$ cat config.mk
export PLATFORM = ihp-sg13g2
export DESIGN_NAME = input_debounce_sync
export DESIGN_NICKNAME = d
export VERILOG_FILES = /design/src/rtl/input_debounce_sync.sv
export SDC_FILE = /design/constraint.sdc
export NUM_CORES = 1
export LEC_CHECK = 0
export BUFFER_PORTS_ARGS = -buffer_cell sg13g2_buf_1
export CORE_MARGIN = 20
export CORE_UTILIZATION = 49
export DETAILED_ROUTE_END_ITERATION = 8
export PLACE_DENSITY = 0.7
export SYNTH_ARGS = -nofsm -noshare
export SYNTH_HDL_FRONTEND = slang
export SYNTH_SLANG_ARGS = --single-unit
$ cat constraint.sdc
create_clock -name clk -period 2 [get_ports clk]
set_input_delay 0.1 -clock clk [delete_from_list [all_inputs] [get_ports clk]]
set_output_delay 0.1 -clock clk [all_outputs]
set_load 0.02 [all_outputs]
$ cat src/rtl/input_debounce_sync.sv
// Per-channel input conditioner: multi-flop synchroniser followed by a
// four-state debounce FSM that drives a clean level plus rise/fall pulses.
module input_debounce_sync #(
    parameter int WIDTH           = 2,
    parameter int SYNC_STAGES     = 2,
    parameter int DEBOUNCE_CYCLES = 1000
) (
    input  logic             clk,
    input  logic             rst_n,
    input  logic [WIDTH-1:0] raw_in,
    output logic [WIDTH-1:0] clean_out,
    output logic [WIDTH-1:0] rise_pulse,
    output logic [WIDTH-1:0] fall_pulse
);

    localparam int CNT_W = $clog2(DEBOUNCE_CYCLES + 1);
    localparam logic [CNT_W-1:0] CNT_LAST = CNT_W'(DEBOUNCE_CYCLES - 1);
    localparam logic [CNT_W-1:0] CNT_ONE  = CNT_W'(1);

    typedef enum logic [1:0] {
        S_LOW,
        S_RISE_WAIT,
        S_HIGH,
        S_FALL_WAIT
    } state_t;

    generate
        for (genvar gi = 0; gi < WIDTH; gi++) begin : g_chan
            logic [SYNC_STAGES-1:0] sync_reg;
            logic                   syn;
            state_t                 state_reg, state_next;
            logic [CNT_W-1:0]       cnt_reg, cnt_next;
            logic                   clean_reg, clean_next;
            logic                   rise_reg, rise_next;
            logic                   fall_reg, fall_next;

            assign syn = sync_reg[SYNC_STAGES-1];

            always_ff @(posedge clk) begin
                if (!rst_n) begin
                    sync_reg  <= '0;
                    state_reg <= S_LOW;
                    cnt_reg   <= '0;
                    clean_reg <= 1'b0;
                    rise_reg  <= 1'b0;
                    fall_reg  <= 1'b0;
                end else begin
                    sync_reg  <= {sync_reg[SYNC_STAGES-2:0], raw_in[gi]};
                    state_reg <= state_next;
                    cnt_reg   <= cnt_next;
                    clean_reg <= clean_next;
                    rise_reg  <= rise_next;
                    fall_reg  <= fall_next;
                end
            end

            // A return to the old level always wins over completion, so a
            // bounce on the final qualifying cycle is still rejected.
            always_comb begin
                state_next = state_reg;
                cnt_next   = cnt_reg;
                clean_next = clean_reg;
                rise_next  = 1'b0;
                fall_next  = 1'b0;
                case (state_reg)
                    S_LOW: begin
                        if (syn) begin
                            state_next = S_RISE_WAIT;
                            cnt_next   = CNT_ONE;
                        end
                    end
                    S_RISE_WAIT: begin
                        if (!syn) begin
                            state_next = S_LOW;
                            cnt_next   = '0;
                        end else if (cnt_reg == CNT_LAST) begin
                            state_next = S_HIGH;
                            cnt_next   = '0;
                            clean_next = 1'b1;
                            rise_next  = 1'b1;
                        end else begin
                            cnt_next = cnt_reg + CNT_ONE;
                        end
                    end
                    S_HIGH: begin
                        if (!syn) begin
                            state_next = S_FALL_WAIT;
                            cnt_next   = CNT_ONE;
                        end
                    end
                    S_FALL_WAIT: begin
                        if (syn) begin
                            state_next = S_HIGH;
                            cnt_next   = '0;
                        end else if (cnt_reg == CNT_LAST) begin
                            state_next = S_LOW;
                            cnt_next   = '0;
                            clean_next = 1'b0;
                            fall_next  = 1'b1;
                        end else begin
                            cnt_next = cnt_reg + CNT_ONE;
                        end
                    end
                    default: begin
                        state_next = S_LOW;
                        cnt_next   = '0;
                    end
                endcase
            end

            assign clean_out[gi]  = clean_reg;
            assign rise_pulse[gi] = rise_reg;
            assign fall_pulse[gi] = fall_reg;
        end
    endgenerate

endmodule

==> results.sh, run 1 <==
export IMPL_pwr_share_seq_pct=71.3
export IMPL_drt_vias_per_instance=5.64
export IMPL_ant_nets=0
export IMPL_dieHeight_um=120
export IMPL_clk_latency_ns=0.22
export IMPL_dr_first_iter_drc_count=94
export IMPL_powerDensity_nw_per_um2=371
export IMPL_skew_ns=0.00860
export IMPL_p_int_mw=1.11
export IMPL_sw_frac_of_total_pct=15.1
export IMPL_fp_dieW_um=120
export IMPL_drc=0
export IMPL_synthSimpleGateAreaFrac_pct=25.6
export IMPL_cts_tree="done"
export IMPL_postCtsSetupBuffers=0
export IMPL_ys_ff_latch=34
export IMPL_yosysMostFrequentCell="dfrbpq_1"
export IMPL_clockPowerShare_pct=25.8
export IMPL_cts_buffers=9
export IMPL_drive_above_1_share_pct=5.86
export IMPL_synth_comb_area_leader="simple AND/OR/NAND/NOR gates"
export IMPL_syn_area_um2=3140
export IMPL_ys_seq_area_share_pct=53.1
export IMPL_grt_usage_pct=4.71
export IMPL_initial_core_util_pct=52.0
export IMPL_hp_class="in2reg"
export IMPL_yosys_top_cells_area="dfrbpq_1 53%, o21ai_1 4.9%, nor2_1 4.6%, xnor2_1 4.2%, nor4_1 3.1%"
export IMPL_crit_fanout=8
export IMPL_fp_row_count=20
export IMPL_path_clk_slew_ns=0.04
export IMPL_antenna_found_initial=0
export IMPL_cp_arrival_ns=1.42
export IMPL_comb_power_share_pct=2.9
export IMPL_globalplace_congestion=0.482
export IMPL_status="completed"
export IMPL_ys_flop_type="dfrbpq_1"
export IMPL_slew_violations=0
export IMPL_required_ns=2.11
export IMPL_cts_sinks=34
export IMPL_ioPinCount=10
export IMPL_yosys_area_top_type="dfrbpq_1"
export IMPL_slew_headroom_pct=86.9
export IMPL_syn_area_per_cell_um2=16.6
export IMPL_cts_root_buf="buf_4"
export IMPL_ir_drop_uv=2970
export IMPL_portBuffers=9
export IMPL_die_area_um2=14400
export IMPL_routed_wl_mm=4.45
export IMPL_synth_top_cells_by_count="34 x dfrbpq_1, 20 x nor2_1, 17 x o21ai_1"
export IMPL_tightest_slew_ns=0.329
export IMPL_fmax_mhz=761
export IMPL_grt_max_degree=9
export IMPL_core_area_um2=6020
export IMPL_grt_pass1_wl_mm=7.44
export IMPL_finalSetupViolCount=0
export IMPL_synth_xor_xnor_area_share_pct=6.94
export IMPL_cts_resized=0
export IMPL_largest_reg_flops=20
export IMPL_ctsLongestPathBuffers=2
export IMPL_hold_viol_final=0
export IMPL_synth_compound_area_share_pct=8.85
export IMPL_cts_hold_buf=0
export IMPL_total_power_mw=1.31
export IMPL_fill_cells=348
export IMPL_synth_distinct_cells=27
export IMPL_yosysWarningCount=1
export IMPL_tapCellCount=0
export IMPL_synth_top_cell_area_share_pct=53.1
export IMPL_synthMuxAreaShare_pct=0.579
export IMPL_crit_path_end_kind="flop"
export IMPL_min_period_ns=1.31
export IMPL_crit_type="reg2reg"
export IMPL_diodes=0
export IMPL_drv_fanout=0
export IMPL_min_period_over_period_pct=65.7
export IMPL_dp_cells=224
export IMPL_setup_tns_ns=0
export IMPL_fin_cells=239
export IMPL_drv_cap=0
export IMPL_syn_instance_count=189
export IMPL_seq_area_um2=1670
export IMPL_overflow=0
export IMPL_area_delta_synth_final_pct=13.0
export IMPL_wl_per_cell_um=18.6
export IMPL_h_tree_depth=3
export IMPL_final_nets=239
export IMPL_grt_pass1_vias=1381
export IMPL_p_switching_mw=0.199
export IMPL_crit_path_start_kind="flop"
export IMPL_dp_hpwl_mm=3.31
export IMPL_rsz0062_at_grt="false"
export IMPL_firstDrtPassIters=4
export IMPL_vias=1348
export IMPL_multi_input_area_um2=1320
export IMPL_leakagePower_nw=161
==> cells by family (layout without fill, tap and decap cells) <==
kind of cell,Yosys count,after routing
DFF,34,34
buffers and inverters,21,38
and+or+nand+nor,87,87
muxes,1,1
other,1,34
xor gates and xnor gates,15,15
AOI/OAI and AO/OA,30,30
==> critical path: stages, from the launching register on <==
cell and delay [ns]:
dfrbpq_1 0.24, nand3_1 0.30, nor2_2 0.16, nand3_1 0.24, mux2_1 0.18, and2_1 0.08
==> cells in the final DEF (no fill, tap or decap) <==
master	synthesis	layout
dfrbpq_1	34	34
nor2_1	20	20
and4_1	2	2
nand4_1	6	6
nor3_1	8	8
and2_1	8	8
xor2_1	6	6
nor4_1	9	9
buf_1	8	13
inv_1	10	16
nor2b_1	3	3
or2_1	1	1
nand3_1	5	5
nand3b_1	3	3
and3_1	3	3
nand2_2	2	2
nand2_1	10	10
buf_4	1	9
tiehi	1	34
mux2_1	1	1
nand2b_1	4	4
o21ai_1	17	17
a22oi_1	3	3
nor2_2	3	3
xnor2_1	9	9
a21oi_1	10	10
==> metal layers <==
layer | up-vias | track usage (%) | wire [um]
Metal2 | 605 | 11.5 | 2360
Metal1 | 729 | - | -
Metal3 | 14 | 7.79 | 2060
Metal5 | - | 0 | 0
Metal4 | 0 | 0 | 30
==> power groups by stage <==
stage	sequential, mW	clock, mW	combinational (mW)
2_1_floorplan	0.946	0	0.0304
3_3_place_gp	0.947	0	0.0364
3_5_place_dp	0.947	0	0.0376
4_1_cts	0.936	0.351	0.0378
5_1_grt	0.936	0.379	0.0444
6_report	0.937	0.339	0.0382
==> cell type report <==
type                    instances  share of cell area (%)
clock buffers                   9                    3.69
repair buffers                 13                    2.66
tie cells                      34                    6.97
multi-input cells             133                    37.2
flip-flops and latches         34                    47.0
inverters                      10                    1.54
clock inverters                 6                   0.922
==> path summary, 6_finish.rpt <==
kind | slack, ns | depth (start not counted) | end | start
max | 0.69 | 5 | g_chan[0].state_reg[1]$_SDFFE_PN0P_ | g_chan[0].cnt_reg[0]$_SDFFE_PN0P_
min | 0.03 | 2 | g_chan[1].sync_reg[0]$_SDFF_PN0_ | raw_in[1]
max reg2reg | 0.69 | 5 | g_chan[0].state_reg[1]$_SDFFE_PN0P_ | g_chan[0].cnt_reg[0]$_SDFFE_PN0P_
min reg2reg | 0.27 | 1 | g_chan[1].sync_reg[1]$_SDFF_PN0_ | g_chan[1].sync_reg[0]$_SDFF_PN0_
==> per-stage QoR <==
step / util (%) / instance area [um2] / hold slack [ns] / setup WS [ns]
floorplan: - / 3370 / 0.191 / 0.983
global placement: 56.1 / 3380 / 0.254 / 0.791
detailed placement: 56.1 / 3380 / 0.254 / 0.729
CTS: 58.8 / 3540 / 0.0174 / 0.707
global route: 58.8 / 3540 / 0.0117 / 0.603
finish: 58.8 / 3540 / 0.0278 / 0.686
No activity file was read; power rests on OpenSTA's default activity.
==> run 2, diff against run 1 <==
PLACE_DENSITY = 0.73   (was 0.7)
clock period = 1.15 ns   (was 2 ns; I/O delays follow)
==> results.sh, run 2 (synthesized netlist as in run 1, its figures left out) <==
export IMPL_dp_cells=239
export IMPL_overflow=0
export IMPL_globalplace_congestion=0.465
export IMPL_grt_usage_pct=4.66
export IMPL_ant_nets=0
export IMPL_drc=0
export IMPL_clockPowerShare_pct=25.0
export IMPL_clk_latency_ns=0.21
export IMPL_min_period_over_period_pct=92.4
export IMPL_slew_violations=0
export IMPL_fp_dieW_um=120
export IMPL_firstDrtPassIters=4
export IMPL_min_delay_start="rst_n"
export IMPL_crit_path_start_kind="flop"
export IMPL_p_int_mw=1.95
export IMPL_min_period_ns=1.06
export IMPL_crit_fanout=5
export IMPL_drv_fanout=0
export IMPL_grt_pass1_vias=1359
export IMPL_crit_type="reg2reg"
export IMPL_drt_vias_per_instance=5.32
export IMPL_cts_tree="done"
export IMPL_grt_pass1_wl_mm=7.57
export IMPL_final_util_pct=61.9
export IMPL_dieHeight_um=120
export IMPL_final_common_cell="tiehi"
export IMPL_drv_cap=0
export IMPL_cts_sinks=34
export IMPL_status="completed"
export IMPL_ctsLongestPathBuffers=2
export IMPL_min_path_cells=3
export IMPL_wl_per_cell_um=17.3
export IMPL_holdPathEnd="g_chan[1].state_reg[1]$_SDFFE_PN0P_"
export IMPL_skew_ns=0.00477
export IMPL_required_ns=1.22
export IMPL_final_cell_mix="34 x tiehi, 33 x dfrbpq_1, 29 x buf_1, 20 x nor2_1, 17 x o21ai_1"
export IMPL_ioPinCount=10
export IMPL_crit_family="compound AO/OA/AOI/OAI gates"
export IMPL_die_area_um2=14400
export IMPL_setup_tns_ns=0
export IMPL_crit_chain="xor2_1 > nand2_2 > buf_1 > o21ai_1 > nand2_2 > o21ai_1"
export IMPL_dr_first_iter_drc_count=37
export IMPL_hp_class="in2reg"
export IMPL_diodes=0
export IMPL_cp_arrival_ns=1.14
export IMPL_final_nets=259
export IMPL_grt_max_degree=9
export IMPL_rrSetupSlack_ns=0.09
export IMPL_worst_r2r_endpoint="g_chan[1].cnt_reg[9]$_SDFFE_PN0P_"
export IMPL_cts_root_buf="buf_4"
export IMPL_grt_use_metal4_pct=0
export IMPL_fin_cells=259
export IMPL_reg2reg_depth=6
export IMPL_rr_startpoint="g_chan[1].state_reg[1]$_SDFFE_PN0P_"
export IMPL_fmax_mhz=941
export IMPL_crit_path_end_kind="flop"
export IMPL_slowest_stage="dfrbpq_1"
export IMPL_comb_power_share_pct=3.5
export IMPL_h_tree_depth=3
export IMPL_tightest_slew_ns=0.216
export IMPL_p_switching_mw=0.330
export IMPL_drive_above_1_share_pct=7.34
export IMPL_hold_viol_final=0
export IMPL_antenna_found_initial=0
export IMPL_core_area_um2=6020
export IMPL_largest_reg_flops=20
export IMPL_portBuffers=9
export IMPL_ir_drop_uv=4040
export IMPL_cp_num_buf_inv=1
export IMPL_powerDensity_nw_per_um2=611
export IMPL_fp_row_count=20
export IMPL_use_metal2_pct=11.9
export IMPL_pwr_share_seq_pct=71.5
export IMPL_path_clk_slew_ns=0.04
export IMPL_vias=1378
export IMPL_cp_depth=6
export IMPL_leakagePower_nw=155
export IMPL_cts_buffers=9
export IMPL_busiest_layer="Metal2"
export IMPL_sw_frac_of_total_pct=14.5
export IMPL_grt_use_metal3_pct=7.36
export IMPL_dp_hpwl_mm=3.45
export IMPL_initial_core_util_pct=52.0
export IMPL_finalSetupViolCount=0
export IMPL_tapCellCount=0
export IMPL_routed_wl_mm=4.48
export IMPL_area_delta_synth_final_pct=18.9
export IMPL_worst_path_largest_cell_delay_ns=0.22
export IMPL_slew_headroom_pct=91.4
==> run 2: through the flow <==
step | power [mW] | worst slack [ns] | instance area, um2 | hold WS, ns
3_3_place_gp | 1.72 | 0.0902 | 3490 | 0.208
2_1_floorplan | 1.70 | 0.133 | 3370 | 0.149
3_5_place_dp | 1.72 | 0.0526 | 3490 | 0.208
4_1_cts | 2.30 | 0.0412 | 3680 | 0.105
6_report | 2.28 | 0.0869 | 3730 | 0.120
5_1_grt | 2.37 | -0.00563 | 3730 | 0.108
==> run 2: metal layers <==
layer / routed length, um / vias to the layer above / part of all wire [%]
Metal4: 147 / 0 / 3.3
Metal3: 1950 / 31 / 43
Metal1: - / 777 / -
Metal5: 0 / - / 0
Metal2: 2390 / 570 / 53
==> run 2: repair_timing <==
item                                   4_1_cts  5_1_grt
setup endpoints to repair                    0        8
hold buffers                                 2        0
setup buffers                                0        3
gates resized for setup                      0        4
endpoints found under the hold margin        2        0
==> run 2: tightest hold or removal path, cell delays in order <==
cell,delay [ns]
buf_1,0.06
inv_1,0.12
nor2_1,0.06
==> run 2: final cells by class <==
cell class | instances | area (um2)
Sequential cell | 34 | 1670
Timing Repair Buffer | 33 | 267
Clock buffer | 9 | 131
Clock inverter | 6 | 32.7
Inverter | 10 | 54.4
Tie cell | 34 | 247
Fill cell | 320 | 2300
Multi-Input combinational cell | 133 | 1330
==> run 2: how the worst max path moves through the flow <==
stage,from,end,slack (ns)
6_report,g_chan[1].state_reg[1]$_SDFFE_PN0P_,g_chan[1].cnt_reg[9]$_SDFFE_PN0P_,0.09
2_1_floorplan,g_chan[1].sync_reg[1]$_SDFF_PN0_,g_chan[1].cnt_reg[6]$_SDFFE_PN0P_,0.13
3_5_place_dp,g_chan[1].cnt_reg[6]$_SDFFE_PN0P_,g_chan[1].clean_reg$_SDFFE_PN0P_,0.05
4_1_cts,g_chan[1].cnt_reg[6]$_SDFFE_PN0P_,g_chan[1].clean_reg$_SDFFE_PN0P_,0.04
3_3_place_gp,g_chan[1].cnt_reg[6]$_SDFFE_PN0P_,g_chan[1].clean_reg$_SDFFE_PN0P_,0.09
5_1_grt,g_chan[1].cnt_reg[6]$_SDFFE_PN0P_,g_chan[1].clean_reg$_SDFFE_PN0P_,-0.006
==> run 2: power by group through the flow <==
| stage | clock (mW) | combinational (mW) | sequential, mW |
|---|---|---|---|
| global placement | 0 | 0.0720 | 1.64 |
| finish | 0.569 | 0.0797 | 1.63 |
| floorplan | 0 | 0.0529 | 1.64 |
| global route | 0.652 | 0.0900 | 1.63 |
| detailed placement | 0 | 0.0728 | 1.65 |
| CTS | 0.593 | 0.0773 | 1.63 |
